===== src/rtl/uart_frame_dispatch.sv =====
// Parses checksummed 11-byte UART frames (EB 9C A[31:0] S D[23:0] K) and dispatches
// 24-bit delay words into N_CH per-channel RAM write ports with per-channel pointers.
module uart_frame_dispatch #(
  parameter int          N_CH     = 4,
  parameter int          ADDR_W   = 11,
  parameter logic [15:0] TIMEOUT  = 16'd50000,
  parameter logic [31:0] WR_ADDR  = 32'h02002000,
  parameter logic [31:0] CLR_ADDR = 32'h02002004,
  parameter bit          BCAST_EN = 1'b1
) (
  input  logic                     clk,
  input  logic                     rst,
  input  logic [7:0]               i_byte,
  input  logic                     i_byte_vld,
  input  logic [3:0]               i_slot,
  output logic [N_CH-1:0]          o_wea,
  output logic [N_CH*ADDR_W-1:0]   o_waddr,
  output logic [N_CH*24-1:0]       o_wdata,
  output logic                     o_frame_ok,
  output logic                     o_csum_err,
  output logic                     o_tmo_err,
  output logic [15:0]              o_err_cnt,
  output logic [N_CH-1:0]          o_ovf
);

  typedef enum logic [2:0] {
    HDR1  = 3'd0,
    HDR2  = 3'd1,
    PAY   = 3'd2,
    CSUM  = 3'd3,
    CHECK = 3'd4
  } state_t;

  // Sum of the two header bytes EB + 9C, modulo 256.
  localparam logic [7:0] SUM_SEED = 8'h87;

  function automatic logic [7:0] sum8(input logic [7:0] acc, input logic [7:0] b);
    return acc + b;
  endfunction

  state_t                  state_r, state_nx_s;
  logic [2:0]              idx_r;
  logic [63:0]             pay_r;
  logic [7:0]              sum_r;
  logic [15:0]             idle_r;
  logic [ADDR_W-1:0]       ptr_r [N_CH];
  logic [N_CH-1:0]         wea_r, ovf_r;
  logic [N_CH*ADDR_W-1:0]  waddr_r;
  logic [N_CH*24-1:0]      wdata_r;
  logic                    frame_ok_r, csum_err_r, tmo_err_r;
  logic [15:0]             err_cnt_r;

  logic        idle_hit_s, in_frame_s, tmo_s, in_check_s, sum_ok_s;
  logic        slot_hit_s, ch_ok_s, do_wr_s, do_clr_s, csum_bad_s;
  logic [31:0] addr_s;
  logic [3:0]  slot_s, ch_s;
  logic [23:0] data_s;

  assign idle_hit_s = (idle_r == (TIMEOUT - 16'd1));
  assign in_frame_s = (state_r == HDR2) || (state_r == PAY) || (state_r == CSUM);
  assign in_check_s = (state_r == CHECK);
  assign sum_ok_s   = (sum_r == 8'h00);
  assign addr_s     = pay_r[63:32];
  assign slot_s     = pay_r[31:28];
  assign ch_s       = pay_r[27:24];
  assign data_s     = pay_r[23:0];
  assign slot_hit_s = (slot_s == i_slot) || (BCAST_EN && (slot_s == 4'hF));
  assign ch_ok_s    = ({1'b0, ch_s} < 5'(N_CH));
  assign csum_bad_s = in_check_s && !sum_ok_s;
  assign do_wr_s    = in_check_s && sum_ok_s && slot_hit_s && ch_ok_s && (addr_s == WR_ADDR);
  assign do_clr_s   = in_check_s && sum_ok_s && slot_hit_s && ch_ok_s && (addr_s == CLR_ADDR);

  // State register.
  always_ff @(posedge clk) begin
    if (rst) state_r <= HDR1;
    else     state_r <= state_nx_s;
  end

  // Next-state decode; an expiring idle counter aborts the partial frame.
  always_comb begin
    state_nx_s = state_r;
    tmo_s      = 1'b0;
    case (state_r)
      HDR1, CHECK: begin
        if (i_byte_vld && (i_byte == 8'hEB)) state_nx_s = HDR2;
        else                                 state_nx_s = HDR1;
      end
      HDR2: begin
        if (i_byte_vld) begin
          if (i_byte == 8'h9C)      state_nx_s = PAY;
          else if (i_byte == 8'hEB) state_nx_s = HDR2;
          else                      state_nx_s = HDR1;
        end else if (idle_hit_s) begin
          tmo_s      = 1'b1;
          state_nx_s = HDR1;
        end else begin
          state_nx_s = HDR2;
        end
      end
      PAY: begin
        if (i_byte_vld) begin
          if (idx_r == 3'd7) state_nx_s = CSUM;
          else               state_nx_s = PAY;
        end else if (idle_hit_s) begin
          tmo_s      = 1'b1;
          state_nx_s = HDR1;
        end else begin
          state_nx_s = PAY;
        end
      end
      CSUM: begin
        if (i_byte_vld) begin
          state_nx_s = CHECK;
        end else if (idle_hit_s) begin
          tmo_s      = 1'b1;
          state_nx_s = HDR1;
        end else begin
          state_nx_s = CSUM;
        end
      end
      default: state_nx_s = HDR1;
    endcase
  end

  // Frame capture, checksum, error reporting and per-channel RAM write ports.
  always_ff @(posedge clk) begin
    if (rst) begin
      idx_r      <= 3'd0;
      pay_r      <= 64'd0;
      sum_r      <= 8'd0;
      idle_r     <= 16'd0;
      wea_r      <= '0;
      ovf_r      <= '0;
      waddr_r    <= '0;
      wdata_r    <= '0;
      frame_ok_r <= 1'b0;
      csum_err_r <= 1'b0;
      tmo_err_r  <= 1'b0;
      err_cnt_r  <= 16'd0;
      for (int k = 0; k < N_CH; k++) ptr_r[k] <= '0;
    end else begin
      wea_r      <= '0;
      frame_ok_r <= in_check_s && sum_ok_s;
      csum_err_r <= csum_bad_s;
      tmo_err_r  <= tmo_s;
      if ((csum_bad_s || tmo_s) && (err_cnt_r != 16'hFFFF)) err_cnt_r <= err_cnt_r + 16'd1;

      if (in_frame_s && !i_byte_vld && !tmo_s) idle_r <= idle_r + 16'd1;
      else                                     idle_r <= 16'd0;

      case (state_r)
        HDR2: begin
          if (i_byte_vld && (i_byte == 8'h9C)) begin
            sum_r <= SUM_SEED;
            idx_r <= 3'd0;
          end
        end
        PAY: begin
          if (i_byte_vld) begin
            pay_r <= {pay_r[55:0], i_byte};
            sum_r <= sum8(sum_r, i_byte);
            idx_r <= idx_r + 3'd1;
          end
        end
        CSUM: begin
          if (i_byte_vld) sum_r <= sum8(sum_r, i_byte);
        end
        default: ;
      endcase

      for (int k = 0; k < N_CH; k++) begin
        if (ch_s == 4'(k)) begin
          if (do_wr_s) begin
            wea_r[k]                     <= 1'b1;
            waddr_r[k*ADDR_W +: ADDR_W]  <= ptr_r[k];
            wdata_r[k*24 +: 24]          <= data_s;
            ptr_r[k]                     <= ptr_r[k] + 1'b1;
            if (&ptr_r[k]) ovf_r[k] <= 1'b1;
          end else if (do_clr_s) begin
            ptr_r[k] <= '0;
            ovf_r[k] <= 1'b0;
          end
        end
      end
    end
  end

  assign o_wea      = wea_r;
  assign o_waddr    = waddr_r;
  assign o_wdata    = wdata_r;
  assign o_frame_ok = frame_ok_r;
  assign o_csum_err = csum_err_r;
  assign o_tmo_err  = tmo_err_r;
  assign o_err_cnt  = err_cnt_r;
  assign o_ovf      = ovf_r;

endmodule


===== config.mk =====
export PLATFORM = asap7
export DESIGN_NAME = uart_frame_dispatch
export DESIGN_NICKNAME = d
export VERILOG_FILES = /design/src/rtl/uart_frame_dispatch.sv
export SDC_FILE = /design/constraint.sdc
export NUM_CORES = 1
export LEC_CHECK = 0
export BUFFER_PORTS_ARGS = -buffer_cell BUFx2_ASAP7_75t_R
export CORE_MARGIN = 1.2
export CORE_UTILIZATION = 35
export CORNER = BC
export DETAILED_ROUTE_END_ITERATION = 8
export GPL_ROUTABILITY_DRIVEN = 0
export PLACE_DENSITY = 0.57
export SYNTH_ARGS = -nofsm -noshare
export SYNTH_HDL_FRONTEND = slang
export SYNTH_SLANG_ARGS = --single-unit

===== constraint.sdc =====
# times in ps, capacitances in fF
create_clock -name clk -period 345 [get_ports clk]
set_input_delay 69 -clock clk [delete_from_list [all_inputs] [get_ports clk]]
set_output_delay 69 -clock clk [all_outputs]
set_load 10 [all_outputs]

# After elaboration in Yosys (flattened, before gate mapping)
# Memory sizes are Yosys's and may differ from the RTL's.
# Index checks and enable logic that the tools add are counted.
# classes
add_sub_neg	8
n_lt_le_gt_ge	1
n_eq_ne	23
n_mux	66
n_bitwise	9
n_reduce_logical	43
# op_table
operator	count
two-way mux 11 bit	8
== test 32 x 26 -> 1 bit (second input constant)	2
two-way mux 1 bit	45
adder 11 x 1 -> 11 bit (second input constant)	4
AND reduction 11 bit	4
adder 16 x 1 -> 16 bit (second input constant)	2
AND reduction 3 bit	6
== test 16 bit (second input constant)	1
== test 8 bit (second input constant)	2
two-way mux 8 bit	2
!= test 16 bit (second input constant)	1
one-hot mux 8 bit (2 select lines)	1
two-way mux 3 bit	5
!= test 2 x 1 -> 1 bit (second input constant)	6
one-hot mux 3 bit (4 select lines)	1
logical AND 1 bit	11
AND reduction 2 bit	5
adder 8 bit	1
== test 4 x 2 -> 1 bit (second input constant)	2
zero test 8 bit	1
OR 1 bit	8
== test 3 x 2 -> 1 bit (second input constant)	2
== test 3 bit (second input constant)	2
two-way mux 2 bit	3
other kinds (16)	25
# word_totals
regBits	261
ramBits	44
inputBits	15
out_inout_bits	167
n_memories	1
# mem_list
name	depth	width	rd	rd_ports_with_merged_regs	wr	line_no	source
ptr_r	4	11	4	0	4	46	logic [ADDR_W-1:0] ptr_r [N_CH];

# Logic depth before layout (Yosys ltp)
# Gate-level depths: netlist (run 1).
# logic_depth
word_depth	11
mapped_depth	10

# Worst setup path after synthesis (run 1)
# Ideal clock, no wire load.
# synth_path
path_kind	input-to-reg
startpoint	in i_slot[3]
endpoint	reg waddr_r[37] (netlist: o_waddr[37]) (read register of ptr_r)
setup_time_ps	15.3
arrival_time_ps	252.3
required_ps	329.7
setup_slack_ps	77.4
stages	7
path_buffers	2
path_cell_list	XNOR2x2 > OR4x1 > AOI211x1 > AND5x2 > BUFx3 > BUFx3 > OA211x2
# synth_between
elab_chain_cells	6
# synth_rtl
item	line_no	source
start: declaration	15	input logic [3:0] i_slot,
== test 4 bit	67	assign slot_hit_s = (slot_s == i_slot) || (BCAST_EN && (slot_s == 4'hF));
logical OR 1 bit	67	
logical AND 1 bit (3 in series)	70	assign do_wr_s = in_check_s && sum_ok_s && slot_hit_s && ch_ok_s && (addr_s == WR_ADDR);
AND reduction 2 bit (no source line)	--	
end: declaration	48	logic [N_CH*ADDR_W-1:0] waddr_r;
# No other way between the ends.
# A chain may end at the register's enable or synchronous reset.

==> results.md, run 1 <==
- Max layer used: M5
- Post-CTS setup buffers: 0
- Area grow syn2layout: 10.1%
- Top cell type's share of synthesized area: 0.450
- Critical path data arrival time: 451 ps
- # Max-Cap Violations: 0
- Synth area leader: DFFHQNx1
- Setup ws final: -45.6 ps
- Synth Cell Area: 198 µm²
- Routed Antenna Nets: 0
- Register area share after synthesis: 0.450
- Synthesized flop and latch total: 305
- M3 wire length: about 2000 µm
- DR vias/cell: 7.32
- Root Buffer: BUFx8
- Cts bufs inserted: 18
- Worst-path clk slew: 13 ps
- Initial Util: 0.355
- Post-Route WL: 4340 µm
- TritonRoute pass-1 iters: 4
- Share of post-route cells with drive strength above 1: 0.326
- Top Ports: around 180
- First-pass GRT wire length: 6570 µm
- Worst VDD drop: 4.00 mV
- Diodes inserted: 0
- Initial drt markers: 460
- Total power: 2460 µW
- Via count: 13284
- CTS Sinks: between 300 and 400
- Die Height: 26.2 µm
- Leakage: roughly 0.15 µW
- Max-slew violations: 81
- Pin count of the biggest net entering global routing: 181
- Avg WL per Cell: approximately 2.4 µm
- WP data required: 405 ps
- Number of synthesis warnings: 1
- Cells after Synth: 1514
- Fmax: between 2000 and 3000 MHz
- Compound-cell area share of the yosys netlist: 0.219
- Final core occ: 0.391
- Simple-Gate Fraction of Synth Area: 0.215
- Setup crit end kind: flip-flop
- DP HPWL: between 3000 and 4000 µm
- Resized cells post-CTS: 0
- Vias in the first global route: 12097
- Clock Latency Late Sink: 69 ps
- CP max FO: 180
- M4 wire len: 329 µm
- Failing checks: max-slew violations, negative setup slack
- Most common cell after layout, fill and taps aside: DFFHQNx1
- Most area-consuming cells after synthesis: DFFHQNx1, OA211x2, NAND2x1
- Slew @ Worst Pin: ~440 ps
- Remaining DRCs: 0
- Die Footprint: 685 µm²
- Endpoints failing hold: 0
- Final period utilization: 1.13
- CP Class: input port to flip-flop
- TritonCTS clock tree: built
- Average cell area after synthesis: 0.131 µm²
- Post-synthesis adder-cell area fraction: 0.00604
- Core area: 557 µm²
- Xor/xnor share of the synthesized area: 0.00811
- Tmin final: 391 ps
- Mapped Nets: 1531
- Grt ovf: 0
- Status: finished, violations left
- Slew headroom: -0.368
- Fill cells: 2677
- Largest family of logic cells by synthesized area: compound AO/OA/AOI/OAI gates
- Nets: 1648
- RSZ-0062 raised after global routing: no
- Most frequent cells in the layout: DFFHQNx1, INVx1, NAND2x1
- CP Launch Type: input port
- Die width: ~26 µm
- Floorplan row count: 87
- Layout Skew: 8.38 ps
- Port buffer count: 181
- DRT M2 WL: 1890 µm
- Worst min-delay path class: input port to flip-flop
- Gr usage total: 0.0744
- Count of different cell masters after synthesis: 38
- Max clock buf depth: 3
- P per Cell Area: 11300 nW/µm²
- Finish-stage setup viols: 18
- H-tree level count: 1
- Hold slack final: roughly 27 ps
- Hold Buf Count CTS: 0
==> where the power goes <==
part           leakage, µW  switching [µW]  internal [µW]  total, µW
registers           0.0503           0.472           1330       1330
clock network      0.00734             480            594       1070
logic               0.0908            41.3           15.8       57.1
==> layer usage <==
metal  global-route usage  up-vias
M5                 0.0151        0
M1                      -     5315
M4                 0.0196      126
M6                      0        0
M2                  0.182     7258
M3                  0.146      585
M7                      0        -
==> final timing paths <==
check | start | endpoint | slack, ps | cells after the start
min reg2reg | o_wdata[43] | o_wdata[43] | 36 | 1
max | rst | ptr_r[3][9] | -46 | 6
max reg2reg | state_r[1] | o_wdata[65] | 62 | 7
min | i_byte[1] | pay_r[1] | 27 | 2
==> cell usage after synthesis <==
cell type,count
AND2x2,25
AND3x1,44
AND4x1,35
AND5x1,13
AND5x2,4
AO211x2,1
AO21x1,21
AO221x1,8
AO22x1,4
AO31x2,3
AO32x1,2
AOI211x1,6
AOI21x1,19
AOI22x1,3
BUFx2,83
BUFx3,17
BUFx6f,6
DFFHQNx1,305
FAx1,2
INVx1,273
INVx2,1
MAJx2,6
NAND2x1,212
NAND2x2,1
NAND3x1,4
NOR2x1,27
OA211x2,189
OA21x2,31
OA221x2,1
OA22x2,4
OAI21x1,18
OAI22x1,46
OR2x2,23
OR3x1,35
OR4x1,24
OR5x1,8
XNOR2x2,7
XOR2x2,3
==> worst max-delay path, stage by stage <==
cell and delay (ps):
BUFx2 14, INVx3 8, BUFx6f 20, NAND2x1 149
OA21x2 41, OAI22x1 10
==> sequential cells by signal, indices dropped and copies added, names as in the netlist <==
signal and count:
o_ovf 4, ptr_r 44, o_frame_ok 1, sum_r 8, o_wea 4, o_csum_err 1
state_r 3, o_waddr 44, idx_r 3, pay_r 64, o_tmo_err 1, idle_r 16
o_err_cnt 16, o_wdata 96
==> area by class of cell <==
class                      instances  area, µm²  share of cell area
inverter                         274       12.0              0.0552
sequential                       305       88.9               0.408
tap                              174       5.07              0.0233
multi-input combinational        829       88.5               0.406
clock buffer                      28       7.33              0.0337
clock inverter                     1      0.146            0.000669
timing repair buffer             203       15.8              0.0726
==> cells by family (layout without fill, tap and decap cells) <==
group	count (synthesis)	count (layout)
AO/OA/AOI/OAI	356	356
XOR/XNOR	10	10
adder cells (fa/ha/maj)	8	8
buffers and inverters	380	506
flip-flops	305	305
AND/OR/NAND/NOR	455	455
==> through the flow <==
| stage | cells | instance area (µm²) | setup TNS, ps | setup slack (ps) |
|---|---|---|---|---|
| global placement | 1785 | 210 | 0 | 35.0 |
| global route | 1814 | 218 | 0 | 55.6 |
| detailed placement | 1785 | 210 | 0 | 31.9 |
| finish | 1814 | 218 | -635 | -45.6 |
| CTS | 1814 | 218 | 0 | 68.2 |
| floorplan | 1514 | 198 | 0 | 77.4 |
No activity file was read; power rests on OpenSTA's default activity.
==> run 2, diff against run 1 <==
Settings changed: CORE_ASPECT_RATIO set to 1.5, CTS_BUF_LIST set to BUFx4_ASAP7_75t_R BUFx8_ASAP7_75t_R BUFx16f_ASAP7_75t_R.
==> run 2 against run 1 <==
Against the previous run:
- the run now ends clean
- register-to-register slack about the same
- sequential power about the same
- global-route usage about the same
- fmax increased by 38%
- first-iteration DRC count decreased by 33%
- critical path type is now flip-flop to flip-flop
- sequential cell count unchanged
- critical endpoint is now o_wdata[2]
- non-clock buffer count decreased by 2
==> results.md, run 2 (synthesis results as in run 1) <==
- Most common cell after layout, fill and taps aside: DFFHQNx1
- Endpoints failing hold: 0
- M3 wire length: 2270 µm
- Leakage: 0.147 µW
- CP Class: flip-flop to flip-flop
- Fmax: between 3000 and 4000 MHz
- Remaining DRCs: 0
- Register Area: slightly below 90 µm²
- CTS Sinks: 305
- P per Cell Area: roughly 11000 nW/µm²
- Worst-path clk slew: 14 ps
- Most frequent cells in the layout: DFFHQNx1, INVx1, NAND2x1
- Setup crit end kind: flip-flop
- Hold Crit Start: i_byte[1]
- Layout Cells excl Fill: 1852
- Fill cells: approximately 2700
- Largest register FFs: 96
- First-pass GRT wire length: between 6000 and 7000 µm
- Floorplan row count: 107
- Post-CTS setup buffers: 0
- CP max FO: 47
- Vias in the first global route: 12109
- RSZ-0062 raised after global routing: no
- CP top delay family: simple AND/OR/NAND/NOR gates
- Layout Skew: 7.57 ps
- Reg2reg path depth: 6
- Worst min-delay path class: input port to flip-flop
- Worst path slowest cell: DFFHQNx1
- Multi-input logic area: 88.5 µm²
- Critical path data arrival time: ~340 ps
- Reg2reg start: state_r[1]
- Max-slew violations: 0
- Worst Hold End: pay_r[1]
- Top Ports: 182
- Status: complete, no violations
- Via count: 13357
- Area grow syn2layout: 10.1%
- Core area: 559 µm²
- Crit path cell chain: NAND2x1, OR5x1, AOI211x1, AND5x2, BUFx6f, OA211x2
- Max clock buf depth: 3
- Hold Path Depth: 2
- DR vias/cell: 7.21
- Initial drt markers: 309
- Port buffer count: 181
- # Max-Cap Violations: 0
- Die width: ~22 µm
- Die Height: 31.5 µm
- DRT M2 WL: 1780 µm
- Grt ovf: 0
- Diodes inserted: 0
- Routed Antenna Nets: 0
- Hold Buf Count CTS: 0
- Pin count of the biggest net entering global routing: 107
- Share of post-route cells with drive strength above 1: 0.324
- Placed Cells incl. Taps: approximately 1800
- Pre-CTS setup slack: 35.2 ps
- Slew @ Worst Pin: 145 ps
- Final period utilization: 0.820
- Root Buffer: BUFx8
- Gr usage total: 0.0748
- WP data required: 404 ps
- M4 wire len: between 200 and 300 µm
- WP buf/inv: 1
- Finish-stage setup viols: 0
- Worst VDD drop: 5.60 mV
- CP Launch Type: flip-flop
- Max stage delay on crit path: 59 ps
- Cts bufs inserted: 17
- TritonCTS clock tree: built
- Clock Latency Late Sink: 68 ps
- Post-Route WL: ~4400 µm
- Slew headroom: 0.548
- Tmin final: 283 ps
- CP Depth: 6
- Nets: 1645
- Avg WL per Cell: 2.40 µm
- Worst reg-to-reg setup slack: between 60 and 70 ps
- Setup TNS: 0 ps
- DP HPWL: 3230 µm
- Die Footprint: 687 µm²
- H-tree level count: 1
- Initial Util: 0.354
- Reg-to-Reg End: o_wdata[2]
- Setup ws final: 61.9 ps
- TritonRoute pass-1 iters: 4
- Resized cells post-CTS: 0
- Total power: 2350 µW
==> run 2: cell count changes in the layout (fill, tap and decap cells not counted), sizes merged <==
| cell | change |
|---|---|
| BUF | -8 |
| CKINVDC | +1 |
| INV | +5 |
==> run 2: worst max path at each step <==
stage / from / to / slack (ps)
2_1_floorplan: i_slot[3] / o_waddr[37] / 77
3_3_place_gp: i_slot[3] / o_wdata[70] / 37
3_5_place_dp: i_slot[3] / o_wdata[70] / 35
4_1_cts: state_r[1] / o_wdata[65] / 65
5_1_grt: state_r[1] / o_wdata[10] / 55
6_report: state_r[1] / o_wdata[2] / 62
==> run 2: final cells by class <==
class,instances,share of cell area
multi-input cells,829,0.406
clock buffers,22,0.0264
repair buffers,201,0.0710
well taps,214,0.0286
clock inverters,7,0.00395
flip-flops and latches,305,0.408
inverters,274,0.0552
==> run 2: through the flow <==
step                area [µm²]  hold slack [ps]   util
finish                     218             25.2  0.390
CTS                        218             21.9  0.390
global route               218             22.4  0.390
global placement           211             35.3  0.378
floorplan                  198             34.4      -
detailed placement         211             35.6  0.378
==> run 2: worst register-to-register path: cells and delay by family, from the launching register on <==
kind,cells,stage delay [ps]
compound gates,2,97
buf+inv,1,22
simple gates,3,97
flops,1,59
==> run 2: power breakdown <==
| group | internal, µW | switching (µW) | leakage [µW] |
|---|---|---|---|
| Sequential | 1330 | 0.477 | 0.0503 |
| Clock | 477 | 485 | 0.00612 |
| Combinational | 15.7 | 41.0 | 0.0903 |
| Total | 1820 | 527 | 0.147 |
==> run 2: per-layer routing <==
| metal | share of wire | vias up | track usage |
|---|---|---|---|
| M6 | 0 | 0 | 0 |
| M5 | 0.022 | 0 | 0.0131 |
| M3 | 0.51 | 551 | 0.162 |
| M7 | 0 | - | 0 |
| M1 | - | 5310 | - |
| M4 | 0.065 | 102 | 0.0166 |
| M2 | 0.40 | 7394 | 0.169 |
==> run 3, diff against run 2 <==
Settings changed: PLACE_DENSITY 0.57 to 0.59.
Clock period 345 ps to 225 ps, I/O delays scaled along.
==> run 3 against run 2 <==
Against the previous run:
- combinational power grew 110%
- core utilization grew 3.8 points
- routed wire length grew 5.8%
- power grew 57%
- setup slack lost 83 ps
- critical endpoint is now o_waddr[27]
- the run now ends with negative setup slack unresolved
==> results.md, run 3 (synthesis results as in run 1) <==
- Status: finished, violations left
- Failing checks: negative setup slack
- Reg2reg start: pay_r[28]
- Leakage: 0.177 µW
- Initial Util: 0.354
- CP max FO: 18
- Clock Latency Late Sink: 68 ps
- Setup crit end kind: flip-flop
- WP data required: about 290 ps
- Post-Route WL: around 4700 µm
- H-tree level count: 1
- Tmin final: 246 ps
- Critical Path Start: pay_r[28]
- Core area: about 560 µm²
- Top Ports: approximately 180
- Endpoints failing hold: 0
- DRT M2 WL: around 1900 µm
- Pin count of the biggest net entering global routing: 125
- Most common cell after layout, fill and taps aside: DFFHQNx1
- Via count: 14215
- CP Class: flip-flop to flip-flop
- P per Cell Area: 15500 nW/µm²
- Critical path data arrival time: between 300 and 400 ps
- Remaining DRCs: 0
- Max layer used: M5
- DP HPWL: between 3000 and 4000 µm
- Root Buffer: BUFx8
- Max clock buf depth: 3
- Floorplan row count: 107
- M3 wire length: 2440 µm
- Pre-CTS setup slack: -42.1 ps
- Die width: 21.8 µm
- Vias in the first global route: roughly 13000
- Final period utilization: 1.09
- Critical Path End: o_waddr[27]
- Gr usage total: 0.0792
- TritonRoute pass-1 iters: 4
- Area grow syn2layout: 20.8%
- Layout Skew: 7.93 ps
- Worst reg-to-reg setup slack: -21 ps
- Routed Antenna Nets: 0
- Share of post-route cells with drive strength above 1: 0.400
- Worst-path clk slew: 17 ps
- Worst min-delay path class: input port to flip-flop
- Reg-to-Reg End: o_waddr[27]
- M4 wire len: 293 µm
- TritonCTS clock tree: built
- Setup ws final: -20.9 ps
- Max-slew violations: 0
- Port buffer count: 181
- Avg WL per Cell: 2.33 µm
- Diodes inserted: 0
- Die Footprint: 687 µm²
- RSZ-0062 raised after global routing: yes
- # Max-Cap Violations: 0
- Fmax: 4070 MHz
- CP Launch Type: flip-flop
- Nets: ~1800
- Finish-stage setup viols: 195
- Slew headroom: 0.643
- Worst VDD drop: 5.75 mV
- DR vias/cell: 7.04
- CTS Sinks: 305
- Cts bufs inserted: 16
- Grt ovf: 0
- Most frequent cells in the layout: DFFHQNx1, INVx1, NAND2x1
- Slew @ Worst Pin: 114 ps
- Reg2reg path depth: 9
- Initial drt markers: approximately 330
- Die Height: 31.5 µm
- First-pass GRT wire length: between 7000 and 8000 µm
- Setup TNS: -2705 ps
- Largest register FFs: 96
run 3: cell types whose count changed in the layout (fill, tap and decap cells not counted), sizes merged:
cell and change:
NAND2 +1, AO31 +2, BUF +167, INV -3, CKINVDC -1
run 3: area by class of cell:
type                       instances  area (µm²)
sequential                       305        88.9
clock inverter                     3       0.248
multi-input combinational        832        90.7
inverter                         274        12.1
tap                              214        6.24
fill                            2712         320
clock buffer                      23        6.43
timing repair buffer             367        34.4
run 3: timing repair:
item | in CTS | in global routing
setup buffers | 23 | 6
resized for setup | 65 | 23
hold buffers | 1 | 0
setup endpoints to repair | 188 | 229
hold endpoints to repair | 1 | 0
cloned | 12 | 3
pin swaps | 42 | 32
run 3: per-layer routing:
metal  vias to the layer above  GRT usage
M1                        5650          -
M2                        7809      0.177
M3                         663      0.175
M4                          93     0.0148
M5                           0     0.0138
M6                           0          0
M7                           -          0
run 3: how the worst min path moves through the flow:
stage | start | to | cells after the start
after floorplan | o_waddr[11] | o_waddr[11] | 1
after global placement | o_wdata[31] | o_wdata[31] | 1
after detailed placement | o_wdata[32] | o_wdata[32] | 1
after CTS | i_byte[7] | pay_r[7] | 2
after global routing | i_byte[5] | pay_r[5] | 2
final | i_byte[5] | pay_r[5] | 2
run 3: report_power, final:
part / total (µW) / internal, µW / switching [µW]
registers: 2040 / 2040 / 0.714
clock network: 1530 / 806 / 727
logic: 119 / 48.2 / 70.8
total: 3690 / 2890 / 799
run 3: per-stage QoR:
stage	instances	util	area (µm²)	total power [µW]	hold slack, ps
2_1_floorplan	1514	-	199	2190	34.3
3_3_place_gp	1948	0.400	223	2220	35.3
3_5_place_dp	1948	0.400	223	2220	35.5
4_1_cts	2010	0.424	237	3710	2.12
5_1_grt	2018	0.428	239	3760	3.43
6_report	2018	0.428	239	3690	5.93
run 3: critical path, cell delays in order, from the launching register on:
cell      delay (ps)
DFFHQNx1          45
XNOR2x2           27
OR4x2             35
AOI211x1          14
BUFx6f            17
AND5x2            25
BUFx6f            19
BUFx6f            20
NAND2x1            7
OA211x2           25
